===== src/rtl/sata_port_regs.sv =====
// Host register block for one SATA port: synchronised link/PLL status with sticky
// change interrupts, a DMA descriptor queue, StartComm pulse timer and FIS read window.
module sata_port_regs #(
    parameter int C_DMA_DEPTH   = 4,
    parameter int C_SYNC_STAGES = 2,
    parameter int C_COM_PULSE   = 4
) (
    input  logic        sys_clk,
    input  logic        sys_rst,
    input  logic [5:0]  address,
    input  logic        write,
    input  logic [31:0] writedata,
    output logic [31:0] readdata,
    output logic        irq,
    input  logic        linkup,
    input  logic        plllock,
    input  logic        rxfifo_irq,
    input  logic        cxfifo_irq,
    input  logic [3:0]  error_code,
    input  logic [11:0] rxfifo_fis_hdr,
    output logic        cxfifo_ack,
    output logic        cxfifo_ok,
    output logic        StartComm,
    output logic        phyreset,
    output logic        dma_req,
    output logic [31:0] dma_address,
    output logic [15:0] dma_length,
    output logic [7:0]  dma_flags,
    input  logic        dma_ack,
    output logic [2:0]  rxfis_raddr,
    input  logic [31:0] rxfis_rdata
);

    localparam int PTR_W = $clog2(C_DMA_DEPTH);
    localparam logic [PTR_W:0]   FULL_LVL = (PTR_W + 1)'(C_DMA_DEPTH);
    localparam logic [PTR_W:0]   LVL_ONE  = (PTR_W + 1)'(1);
    localparam logic [PTR_W:0]   LVL_ZERO = (PTR_W + 1)'(0);
    localparam logic [PTR_W-1:0] PTR_ONE  = PTR_W'(1);
    localparam logic [PTR_W-1:0] PTR_ZERO = PTR_W'(0);
    localparam logic [7:0]       COM_LOAD = 8'(C_COM_PULSE);

    logic [C_SYNC_STAGES-1:0] linkup_sync_r;
    logic [C_SYNC_STAGES-1:0] plllock_sync_r;
    logic        linkup_prev_r;
    logic        plllock_prev_r;
    logic        link_chg_r;
    logic        pll_chg_r;
    logic        dma_done_r;
    logic        dma_ovf_r;
    logic [5:0]  irq_en_r;
    logic        irq_r;
    logic        phyreset_r;
    logic [31:0] dma_stage_r;
    logic [31:0] fifo_addr_r  [C_DMA_DEPTH];
    logic [15:0] fifo_len_r   [C_DMA_DEPTH];
    logic [7:0]  fifo_flags_r [C_DMA_DEPTH];
    logic [PTR_W-1:0] wr_ptr_r;
    logic [PTR_W-1:0] rd_ptr_r;
    logic [PTR_W:0]   level_r;
    logic [7:0]  done_cnt_r;
    logic [7:0]  com_cnt_r;
    logic        cxfifo_ack_r;
    logic        cxfifo_ok_r;
    logic [31:0] readdata_r;

    logic [3:0]  widx_s;
    logic [15:0] wr_sel_s;
    logic        linkup_sync_s;
    logic        plllock_sync_s;
    logic [5:0]  w1c_s;
    logic [5:0]  irq_stat_s;
    logic        dma_empty_s;
    logic        dma_full_s;
    logic        pop_s;
    logic        push_req_s;
    logic        push_s;
    logic        ovf_set_s;
    logic        flush_s;
    logic        start_comm_s;
    logic [7:0]  level8_s;
    logic [31:0] rd_mux_s;
    logic        unused_s;

    assign widx_s         = address[5:2];
    assign wr_sel_s       = {15'b0, write} << widx_s;
    assign linkup_sync_s  = linkup_sync_r[C_SYNC_STAGES-1];
    assign plllock_sync_s = plllock_sync_r[C_SYNC_STAGES-1];
    assign w1c_s          = wr_sel_s[2] ? writedata[5:0] : 6'b0;
    assign irq_stat_s     = {dma_ovf_r, dma_done_r, cxfifo_irq, rxfifo_irq, pll_chg_r, link_chg_r};

    // A push at full is still accepted when the head leaves in the same cycle.
    assign dma_empty_s  = (level_r == LVL_ZERO);
    assign dma_full_s   = (level_r == FULL_LVL);
    assign pop_s        = dma_ack & ~dma_empty_s;
    assign push_req_s   = wr_sel_s[5];
    assign push_s       = push_req_s & (~dma_full_s | pop_s);
    assign ovf_set_s    = push_req_s & dma_full_s & ~pop_s;
    assign flush_s      = wr_sel_s[1] & writedata[0];
    assign start_comm_s = wr_sel_s[0] & writedata[28];

    generate
        if (PTR_W + 1 >= 8) begin : g_lvl_trunc
            assign level8_s = level_r[7:0];
        end else begin : g_lvl_ext
            assign level8_s = {{(7 - PTR_W){1'b0}}, level_r};
        end
    endgenerate

    assign readdata    = readdata_r;
    assign irq         = irq_r;
    assign cxfifo_ack  = cxfifo_ack_r;
    assign cxfifo_ok   = cxfifo_ok_r;
    assign StartComm   = (com_cnt_r != 8'd0);
    assign phyreset    = phyreset_r;
    assign dma_req     = ~dma_empty_s;
    assign dma_address = dma_empty_s ? 32'h0 : fifo_addr_r[rd_ptr_r];
    assign dma_length  = dma_empty_s ? 16'h0 : fifo_len_r[rd_ptr_r];
    assign dma_flags   = dma_empty_s ? 8'h0  : fifo_flags_r[rd_ptr_r];
    assign rxfis_raddr = address[4:2];
    assign unused_s    = ^address[1:0];

    // Status line synchronisers and previous-value flops for change detection
    always_ff @(posedge sys_clk) begin
        if (sys_rst) begin
            linkup_sync_r  <= {C_SYNC_STAGES{1'b0}};
            plllock_sync_r <= {C_SYNC_STAGES{1'b0}};
            linkup_prev_r  <= 1'b0;
            plllock_prev_r <= 1'b0;
        end else begin
            linkup_sync_r  <= {linkup_sync_r[C_SYNC_STAGES-2:0], linkup};
            plllock_sync_r <= {plllock_sync_r[C_SYNC_STAGES-2:0], plllock};
            linkup_prev_r  <= linkup_sync_s;
            plllock_prev_r <= plllock_sync_s;
        end
    end

    // Sticky interrupt bits: clear first, then set so a same-cycle event survives
    always_ff @(posedge sys_clk) begin
        if (sys_rst) begin
            link_chg_r <= 1'b0;
            pll_chg_r  <= 1'b0;
            dma_done_r <= 1'b0;
            dma_ovf_r  <= 1'b0;
            irq_r      <= 1'b0;
        end else begin
            link_chg_r <= (link_chg_r & ~w1c_s[0]) | (linkup_sync_s ^ linkup_prev_r);
            pll_chg_r  <= (pll_chg_r & ~w1c_s[1]) | (plllock_sync_s ^ plllock_prev_r);
            dma_done_r <= (dma_done_r & ~w1c_s[4]) | pop_s;
            dma_ovf_r  <= (dma_ovf_r & ~w1c_s[5]) | ovf_set_s;
            irq_r      <= |(irq_stat_s & irq_en_r);
        end
    end

    // Plain read/write control registers and command pulses
    always_ff @(posedge sys_clk) begin
        if (sys_rst) begin
            irq_en_r     <= 6'h0;
            phyreset_r   <= 1'b1;
            dma_stage_r  <= 32'h0;
            cxfifo_ack_r <= 1'b0;
            cxfifo_ok_r  <= 1'b0;
        end else begin
            if (wr_sel_s[3]) begin
                irq_en_r <= writedata[5:0];
            end
            if (wr_sel_s[1]) begin
                phyreset_r <= writedata[31];
            end
            if (wr_sel_s[4]) begin
                dma_stage_r <= writedata;
            end
            cxfifo_ack_r <= wr_sel_s[0] & writedata[31];
            cxfifo_ok_r  <= wr_sel_s[0] & writedata[30];
        end
    end

    // Descriptor storage; contents are only observed through a valid head pointer
    always_ff @(posedge sys_clk) begin
        if (push_s) begin
            fifo_addr_r[wr_ptr_r]  <= dma_stage_r;
            fifo_len_r[wr_ptr_r]   <= writedata[15:0];
            fifo_flags_r[wr_ptr_r] <= writedata[23:16];
        end
    end

    // Queue pointers, fill level and completed-descriptor counter
    always_ff @(posedge sys_clk) begin
        if (sys_rst) begin
            wr_ptr_r   <= PTR_ZERO;
            rd_ptr_r   <= PTR_ZERO;
            level_r    <= LVL_ZERO;
            done_cnt_r <= 8'd0;
        end else begin
            if (pop_s) begin
                done_cnt_r <= done_cnt_r + 8'd1;
            end
            if (flush_s) begin
                wr_ptr_r <= PTR_ZERO;
                rd_ptr_r <= PTR_ZERO;
                level_r  <= LVL_ZERO;
            end else begin
                if (push_s) begin
                    wr_ptr_r <= wr_ptr_r + PTR_ONE;
                end
                if (pop_s) begin
                    rd_ptr_r <= rd_ptr_r + PTR_ONE;
                end
                case ({push_s, pop_s})
                    2'b10:   level_r <= level_r + LVL_ONE;
                    2'b01:   level_r <= level_r - LVL_ONE;
                    default: level_r <= level_r;
                endcase
            end
        end
    end

    // StartComm timer; a new request reloads and so stretches the pulse
    always_ff @(posedge sys_clk) begin
        if (sys_rst) begin
            com_cnt_r <= 8'd0;
        end else if (start_comm_s) begin
            com_cnt_r <= COM_LOAD;
        end else if (com_cnt_r != 8'd0) begin
            com_cnt_r <= com_cnt_r - 8'd1;
        end
    end

    // Read multiplexer; the upper half of the map is the received-FIS window
    always_comb begin
        rd_mux_s = 32'h0;
        if (address[5]) begin
            rd_mux_s = rxfis_rdata;
        end else begin
            case (widx_s[2:0])
                3'd0:    rd_mux_s = {cxfifo_irq, rxfifo_irq, plllock_sync_s, linkup_sync_s,
                                     12'h0, error_code, rxfifo_fis_hdr};
                3'd1:    rd_mux_s = {phyreset_r, 31'h0};
                3'd2:    rd_mux_s = {26'h0, irq_stat_s};
                3'd3:    rd_mux_s = {26'h0, irq_en_r};
                3'd4:    rd_mux_s = dma_stage_r;
                3'd5:    rd_mux_s = {8'h0, dma_flags, dma_length};
                3'd6:    rd_mux_s = {14'h0, dma_full_s, dma_empty_s, level8_s, done_cnt_r};
                default: rd_mux_s = 32'h0;
            endcase
        end
    end

    // Registered read data
    always_ff @(posedge sys_clk) begin
        if (sys_rst) begin
            readdata_r <= 32'h0;
        end else begin
            readdata_r <= rd_mux_s;
        end
    end

endmodule


===== config.mk =====
export PLATFORM = ihp-sg13g2
export DESIGN_NAME = sata_port_regs
export DESIGN_NICKNAME = d
export VERILOG_FILES = /design/src/rtl/sata_port_regs.sv
export SDC_FILE = /design/constraint.sdc
export NUM_CORES = 1
export LEC_CHECK = 0
export ABC_AREA = 1
export BUFFER_PORTS_ARGS = -buffer_cell sg13g2_buf_2
export CAP_MARGIN = 0
export CORE_UTILIZATION = 47
export DETAILED_ROUTE_END_ITERATION = 10
export GPL_TIMING_DRIVEN = 0
export PLACE_DENSITY = 0.77
export SLEW_MARGIN = 20
export SYNTH_ARGS = -nofsm -noshare
export SYNTH_HDL_FRONTEND = slang
export SYNTH_SLANG_ARGS = --single-unit
export TNS_END_PERCENT = 10

===== constraint.sdc =====
create_clock -name sys_clk -period 1.6 [get_ports sys_clk]
set_input_delay 0.16 -clock sys_clk [delete_from_list [all_inputs] [get_ports sys_clk]]
set_output_delay 0.16 -clock sys_clk [all_outputs]
set_load 0.02 [all_outputs]

==> flow_summary.yaml, run 1 <==
routing:
  wl_um: 78000
  initialDrtViolationCount: 1040
  route.detailed.drc: 0
  wl_per_cell_um: 31.5
  detail-route-antenna-nets: 0
  num_vias: 14900
  firstDrtPassIters: 4
  viasPerCell: 5.99
layout:
  final_cell_mix: "333 x tiehi, 332 x dfrbpq_1, 294 x o21ai_1"
  final_net_count: 2570
  final_layout_size_suffix_gt1_frac: 0.192
  fin_area_um2: 37900
  fillers: 3007
  antenna_cells: 0
  area_growth_syn_to_layout_pct: 31.3
  final_common_cell: "tiehi"
sta:
  tightest_slew_ns: 0.420
  drv_fanout: 0
  relSlewSlack: 0.832
  fin_skew_ns: 0.00905
  fin_crit_sh: 0.996
  hold_viol: 0
  setup_violations: 0
  timing.fmax_ghz: 0.627
  rsz0062_at_grt: "yes"
  period_minus_slack_ns: 1.59
  maxSlewViolCount: 0
  timing.hold.ws_ns: 0.0398
floorplan:
  core-area_um2: 60900
  start_util: 0.475
  die-area_um2: 80100
  die_h_um: 283
  row_count: 65
  die_w_um: 283
  tap_cells: 0
  io_pins: 191
synthesis:
  synth.cell_area_um2: 28900
  ys_types: 27
  ys_dominant_reg_cell: "dfrbpq_1"
  synthTopCellsByArea: "dfrbpq_1 56%, o21ai_1 9.2%, a21oi_1 8.4%"
  synth_seq_cells: 333
  yosysWarnings: 1
  synth.top_cell.area_share: 0.564
  syn_inst: 1768
  synth_top_area_cell: "dfrbpq_1"
  avgSynthCellArea_um2: 16.3
  ys_seq_area_frac: 0.564
hold_path:
  hold_path.class: "in -> reg"
power:
  power_density_nw_per_um2: 575
  leakage_uw: 1.71
  max-vdd-ir-drop_mv: 9.75
cts:
  numCtsBuffers: 51
  cts.sinks: 333
  tritoncts: "done"
  ctsRootBufferMaster: "buf_8"
  clk_latency_ns: 0.33
  h-tree-depth: 3
  clk_pin_slew_ns: 0.03
  clock_path_buffers: 3
grt:
  overflow: 0
  grt_pass1_vias: 14800
  grt.total_usage: 0.124
  grt_pass1_wl_um: 113000
  antenna_found_initial: 0
  grt_max_degree: 9
critical_path:
  crit_path_start_kind: "register"
  crit_arrival_ns: 1.43
  critical_path_class: "reg -> out"
  slowest_stage: "dfrbpq_2"
  critPathMaxStageDelay_ns: 0.20
  end_kind: "output port"
  cp_cell_sequence: "inv_4 -> buf_8 -> buf_16 -> buf_16 -> buf_16 -> buf_16 -> buf_16 -> nand2b_1 -> nand3_1 -> a21oi_2 -> buf_8"
  cp_max_fo: 8
  crit_top_cell: "buf_16"
  worst_ep_required_time_ns: 1.44
run:
  max-cap-violations: 0
placed_design:
  post-dp-hpwl_um: 62100
  io_buffers: 185
  gp_congestion: 0.588
  place_area_um2: 33900
status:
  status: "completed"
power breakdown:
group | total (uW) | switching, uW | internal, uW
Sequential | 11900 | 128 | 11700
Clock | 7310 | 2520 | 4790
Combinational | 2610 | 1540 | 1080
worst max-delay path: cells and delay by family (launching register included):
| kind | cells | cell delay [ns] |
|---|---|---|
| simple gates | 2 | 0.18 |
| flops | 1 | 0.20 |
| compound gates | 1 | 0.12 |
| buf+inv | 8 | 0.59 |
per-layer routing:
layer,vias to the layer above,track usage,routed length (um)
Metal5,-,0,171
Metal4,17,0.00541,5260
Metal3,653,0.194,33300
Metal2,6917,0.309,39300
Metal1,7263,-,-
sequential cells by signal (all words and copies together), names as in the netlist, 3 cells and up, named ones only:
signal and flops:
irq_en_r 6, fifo_addr_r 128, level_r 3, fifo_len_r 64
done_cnt_r 8, readdata 32, com_cnt_r 8, fifo_flags_r 32
dma_stage_r 32
kinds of logic after synthesis:
family / count (synthesis) / synth area share
compound gates: 596 / 0.190
simple gates: 540 / 0.152
buf+inv: 288 / 0.0878
flops: 333 / 0.564
xor+xnor: 10 / 0.00502
other cells: 1 / 0.000251
per-stage QoR:
step                      setup TNS, ns  utilization  setup WS, ns  std cells  total power, uW
after detailed placement         -70.33        0.557        -0.476       2407            14000
after global routing              -1.57        0.623       -0.0876       2481            22300
after floorplan                       0            -         0.472       2100            13100
after global placement        -0.000311        0.542     -0.000311       2285            13800
final                                 0        0.623       0.00574       2481            21800
after CTS                        -0.567        0.611       -0.0588       2470            21500
Yosys cell counts, types with 7 or more instances:
| library cell | number |
|---|---|
| inv_1 | 149 |
| nor2_1 | 84 |
| nor3_1 | 20 |
| a21oi_1 | 266 |
| buf_1 | 64 |
| a221oi_1 | 9 |
| and3_1 | 9 |
| xnor2_1 | 7 |
| buf_2 | 28 |
| nand3_1 | 65 |
| buf_8 | 39 |
| nand2_1 | 231 |
| dfrbpq_1 | 333 |
| nor2b_1 | 7 |
| nand2b_1 | 114 |
| o21ai_1 | 294 |
| a22oi_1 | 27 |
path summary, 6_finish.rpt:
kind,end,from,depth (start not counted),slack (ns)
worst min-delay path,readdata[2]$_SDFF_PP0_,rxfis_rdata[2],3,0.04
worst min register to register,linkup_sync_r[1]$_SDFF_PP0_,linkup_sync_r[0]$_SDFF_PP0_,1,0.26
worst max-delay path,dma_address[25],register,11,0.006
worst max register to register,fifo_addr_r[2][29]$_DFFE_PP_,level_r[2]$_SDFFE_PP0P_,13,0.04
cell type report:
| class | count | area [um2] | share of cell area |
|---|---|---|---|
| sequential | 333 | 16300 | 0.430 |
| multi-input combinational | 1146 | 10300 | 0.273 |
| timing repair buffer | 324 | 3630 | 0.0956 |
| tie | 333 | 2420 | 0.0637 |
| clock buffer | 58 | 2410 | 0.0636 |
| buffer | 133 | 1960 | 0.0517 |
| inverter | 154 | 864 | 0.0228 |
repair_timing:
action / CTS / global route
pin swaps: 11 / 24
hold buffers: 3 / 0
setup buffers: 3 / 11
endpoints found under the hold margin: 3 / 0
gates resized for setup: 169 / 90
gates cloned: 0 / 0
endpoints found under the setup margin: 213 / 156
Power figures use the tool's default switching activity.
==> run 2, diff against run 1 <==
- CTS_BUF_LIST: not set -> sg13g2_buf_8
- TNS_END_PERCENT: 10 -> 50
==> run 2 against run 1 <==
Compared with the run above:
- global-route usage fell by 0.13 points
- setup slack better by 0.041 ns
- sequential share of layout area rose by 1.3 points
- clock power shrank 34%
- maximum frequency rose by 2.6%
- via count down 0.86%
- utilization down 1.8 points
- power fell by 12%
- count of clock-buffer cells in the layout unchanged
- largest cell class unchanged
- flip-flop and latch count did not move
- die area did not move
==> flow_summary.yaml, run 2 (synthesized netlist as in run 1, its figures left out) <==
status:
  status: "completed"
floorplan:
  die_h_um: 283
  io_pins: 191
  tap_cells: 0
  core-area_um2: 60900
  die_w_um: 283
  start_util: 0.475
  row_count: 65
  die-area_um2: 80100
power:
  max-vdd-ir-drop_mv: 8.31
  leakage_uw: 1.73
  power_density_nw_per_um2: 522
  power_uw: 19200
cts:
  ctsRootBufferMaster: "buf_8"
  h-tree-depth: 3
  numCtsBuffers: 51
  clk_pin_slew_ns: 0.03
  clock_path_buffers: 3
  clk_latency_ns: 0.30
  cts.sinks: 333
  tritoncts: "done"
grt:
  antenna_found_initial: 0
  grt_pass1_wl_um: 112000
  overflow: 0
  grt_pass1_vias: 14700
  grt.total_usage: 0.123
  grt_max_degree: 9
layout:
  antenna_cells: 0
  final_layout_size_suffix_gt1_frac: 0.190
  final_net_count: 2575
  area_growth_syn_to_layout_pct: 27.5
  multiInputGateArea_um2: 10400
  final_cell_mix: "333 x tiehi, 332 x dfrbpq_1, 294 x o21ai_1"
  seqCellArea_um2: 16300
  finalNonFillerCells: 2486
  regMostFlops: "fifo_addr_r"
  final_common_cell: "tiehi"
  biggestRegsByFlops: "fifo_addr_r: 128 flops, fifo_len_r: 64 flops"
  fillers: 3120
  largest_reg_flops: 128
critical_path:
  worst_ep_required_time_ns: 1.78
  cp_max_fo: 8
  end_kind: "register"
  critical_path_class: "reg -> reg"
  crit_path_start_kind: "register"
  crit_arrival_ns: 1.73
routing:
  drt-metal2-wl_um: 38100
  wl_metal3_um: 33200
  wl_per_cell_um: 31.0
  wl_um: 77100
  firstDrtPassIters: 5
  initialDrtViolationCount: 1066
  route.detailed.drc: 0
  detail-route-antenna-nets: 0
  viasPerCell: 5.92
  dr_wl_metal4_um: 5690
  num_vias: 14700
sta:
  tightest_slew_ns: 0.412
  rsz0062_at_grt: "yes"
  hold_viol: 0
  final.setup.worst_slack_ns: 0.0467
  fin_crit_sh: 0.971
  maxSlewViolCount: 0
  fin_skew_ns: 0.0146
  drv_fanout: 0
  timing.fmax_ghz: 0.644
  relSlewSlack: 0.836
  setup_violations: 0
  period_minus_slack_ns: 1.55
run:
  max-cap-violations: 0
placed_design:
  dp.cells: 2407
  post-place-ws_ns: -0.476
  io_buffers: 185
  gp_congestion: 0.588
  post-dp-hpwl_um: 62100
hold_path:
  hold_path.class: "in -> reg"
==> run 2: changes by cell type in the layout (fill, tap and decap cells not counted), sizes merged <==
cell	before	now
dlygate4sd3	3	2
buf	512	518
==> run 2: routing by layer <==
| metal | up-vias | part of all wire | global-route usage |
|---|---|---|---|
| Metal1 | 7276 | - | - |
| Metal2 | 6773 | 0.49 | 0.301 |
| Metal3 | 663 | 0.43 | 0.194 |
| Metal4 | 10 | 0.074 | 0.00734 |
| Metal5 | - | 0.0014 | 0.0000429 |
==> run 2: worst paths after layout <==
| check | from | to | cells after the start | slack (ns) |
|---|---|---|---|---|
| max reg2reg | level_r[0]$_SDFFE_PP0P_ | level_r[2]$_SDFFE_PP0P_ | 13 | 0.05 |
| max | level_r[0]$_SDFFE_PP0P_ | level_r[2]$_SDFFE_PP0P_ | 13 | 0.05 |
| min reg2reg | linkup_sync_r[0]$_SDFF_PP0_ | linkup_sync_r[1]$_SDFF_PP0_ | 1 | 0.26 |
| min | writedata[30] | cxfifo_ok$_SDFF_PP0_ | 2 | 0.05 |
==> run 2: layout make-up <==
class,instances,share of cell area
Inverter,154,0.0234
Timing Repair Buffer,329,0.0972
Clock buffer,58,0.0371
Tie cell,333,0.0656
Buffer,133,0.0526
Sequential cell,333,0.443
Multi-Input combinational cell,1146,0.281
==> run 2: stage by stage <==
stage | TNS [ns] | util | instance area [um2] | hold WS [ns]
global placement | -0.000311 | 0.542 | 33000 | 0.250
finish | 0 | 0.605 | 36800 | 0.0509
global route | -0.294 | 0.605 | 36800 | 0.00933
floorplan | 0 | - | 31300 | 0.246
CTS | -0.109 | 0.594 | 36100 | 0.0212
detailed placement | -70.33 | 0.557 | 33900 | 0.250
==> run 2: repair_timing <==
item | in CTS | in global routing
pin swaps | 13 | 26
gates cloned | 0 | 0
setup buffers | 9 | 11
resized for setup | 155 | 96
hold buffers | 2 | 0
endpoints found under the setup margin | 212 | 182
hold endpoints to repair | 2 | 0
==> run 2: worst max-delay path, cell delays in order (launching register included) <==
cell and delay, ns:
dfrbpq_1 0.18, buf_8 0.08, nor3_2 0.14, buf_1 0.11
buf_1 0.06, buf_1 0.06, buf_1 0.07, nor2_1 0.05
buf_1 0.12, buf_4 0.13, o21ai_1 0.12, buf_2 0.14
nand3_1 0.08, a21oi_1 0.08
==> run 2: power by group <==
part | switching, uW | internal (uW)
Sequential | 127 | 11700
Combinational | 1530 | 1070
Clock | 2140 | 2670
Total | 3790 | 15400
==> run 3, diff against run 2 <==
- CTS_BUF_LIST: sg13g2_buf_8 -> sg13g2_buf_4
==> run 3 against run 2 <==
Compared with the run above:
- the flow now finishes with violations (fanout limit, setup timing)
- via count rose by 5.4%
- combinational power rose by 17%
- sequential power barely moved
- die area did not move
- flip-flop and latch count did not move
- design area rose by 5.5%
- count of clock-buffer cells in the layout rose by 23
- setup slack got worse by 0.11 ns
- clock power fell by 16%
- clock skew rose by 0.0094 ns
- global-route usage rose by 0.39 points
- first-iteration DRC count rose by 16%
- critical endpoint is now dma_address[27]
- largest power group unchanged
==> flow_summary.yaml, run 3 (synthesized netlist as in run 1, its figures left out) <==
status:
  status: "complete, but fails checks"
  violations: "fanout limit, setup timing"
layout:
  biggestRegsByFlops: "fifo_addr_r: 128 flops, fifo_len_r: 64 flops"
  area_growth_syn_to_layout_pct: 34.5
  regMostFlops: "fifo_addr_r"
  antenna_cells: 0
  final_layout_size_suffix_gt1_frac: 0.202
  fin_area_um2: 38900
  final_common_cell: "tiehi"
  final_net_count: 2682
  largest_reg_flops: 128
  final_cell_mix: "333 x tiehi, 332 x dfrbpq_1, 294 x o21ai_1"
cts:
  clk_pin_slew_ns: 0.05
  clk_latency_ns: 0.43
  cts.sinks: 333
  clock_path_buffers: 3
  h-tree-depth: 4
  numCtsBuffers: 74
  ctsRootBufferMaster: "buf_4"
  tritoncts: "done"
critical_path:
  crit_arrival_ns: 1.51
  end_kind: "output port"
  worst_ep_required_time_ns: 1.44
  endpoint: "dma_address[27]"
  cp_max_fo: 8
  r2r_setup_slack_ns: -0.05
  critical_path_class: "reg -> out"
  ff2ff_path_depth: 12
  crit_path_start_kind: "register"
  rr_endpoint: "readdata[9]$_SDFF_PP0_"
floorplan:
  io_pins: 191
  die_w_um: 283
  start_util: 0.475
  tap_cells: 0
  die-area_um2: 80100
  row_count: 65
  core-area_um2: 60900
  die_h_um: 283
grt:
  grt_pass1_vias: 15200
  overflow: 0
  grt_max_degree: 17
  grt.total_usage: 0.127
  antenna_found_initial: 0
  grt_pass1_wl_um: 116000
placed_design:
  io_buffers: 185
  gp_congestion: 0.588
  place_area_um2: 33900
  post-dp-hpwl_um: 62100
sta:
  maxSlewViolCount: 0
  fin_skew_ns: 0.0240
  relSlewSlack: 0.833
  rsz0062_at_grt: "yes"
  tightest_slew_ns: 0.418
  timing.fmax_ghz: 0.600
  period_minus_slack_ns: 1.67
  hold_viol: 0
  drv_fanout: 1
  fin_crit_sh: 1.04
  final.setup.worst_slack_ns: -0.0675
  setup_violations: 35
routing:
  firstDrtPassIters: 5
  viasPerCell: 5.92
  initialDrtViolationCount: 1239
  num_vias: 15500
  wl_um: 80300
  route.detailed.drc: 0
  wl_per_cell_um: 30.6
  detail-route-antenna-nets: 0
power:
  power_uw: 18900
  max-vdd-ir-drop_mv: 8.67
  leakage_uw: 1.65
  power_density_nw_per_um2: 486
hold_path:
  min-delay-start: "rxfis_rdata[17]"
  hold_path.class: "in -> reg"
run:
  max-cap-violations: 0
[run 3: cell count changes in the layout (fill, tap and decap cells not counted), sizes merged]
cell and delta:
dlygate4sd3 +67, inv +27, buf +40
[run 3: how the worst min path moves through the flow]
stage | end | slack, ns | cells after the start
after floorplan | linkup_sync_r[1]$_SDFF_PP0_ | 0.25 | 1
after global placement | plllock_sync_r[1]$_SDFF_PP0_ | 0.25 | 1
after detailed placement | linkup_sync_r[1]$_SDFF_PP0_ | 0.25 | 1
after CTS | readdata[29]$_SDFF_PP0_ | 0.003 | 3
after global routing | readdata[2]$_SDFF_PP0_ | 0.003 | 4
final | readdata[17]$_SDFF_PP0_ | 0.03 | 3
[run 3: metrics by stage]
step / setup TNS, ns / setup WS, ns / instances / hold WS (ns) / utilization
after floorplan: 0 / 0.472 / 2100 / 0.246 / -
after global placement: -0.000311 / -0.000311 / 2285 / 0.250 / 0.542
after detailed placement: -70.33 / -0.476 / 2407 / 0.250 / 0.557
after CTS: -2.37 / -0.108 / 2592 / 0.00284 / 0.622
after global routing: -6.52 / -0.178 / 2620 / 0.00306 / 0.639
final: -1.39 / -0.0675 / 2620 / 0.0338 / 0.639
[run 3: layer usage]
layer,part of all wire,GRT usage,vias to the layer above,wire [um]
Metal2,0.50,0.315,7219,40100
Metal5,0.0018,0,-,146
Metal3,0.42,0.196,781,33900
Metal4,0.076,0.00858,15,6070
Metal1,-,-,7495,-
[run 3: critical path, cell delays in order, from the launching register on]
cell and delay, ns:
dfrbpq_2 0.21, inv_4 0.04, buf_8 0.08, buf_16 0.07, buf_16 0.07, buf_16 0.07, buf_8 0.08, buf_16 0.08
nand2b_1 0.04, nand3_1 0.10, a21oi_2 0.13, buf_8 0.10
[run 3: what timing repair did]
| item | in CTS | in global routing |
|---|---|---|
| hold endpoints to repair | 103 | 4 |
| hold buffers | 65 | 4 |
| pin swaps | 47 | 50 |
| setup endpoints to repair | 213 | 192 |
| resized for setup | 239 | 93 |
| gates cloned | 0 | 0 |
| setup buffers | 14 | 27 |
[run 3: area by class of cell]
type                    instances  area [um2]
clock inverters                27         156
fillers                      2937       22000
tie cells                     333        2420
multi-input cells            1146       10400
flip-flops and latches        333       16300
repair buffers                416        5410
plain buffers                 130        2100
inverters                     154         864
clock buffers                  81        1180
[run 3: power by group]
part	internal [uW]	switching (uW)
registers	11700	130
logic	1400	1630
clock network	1910	2120
total	15000	3880
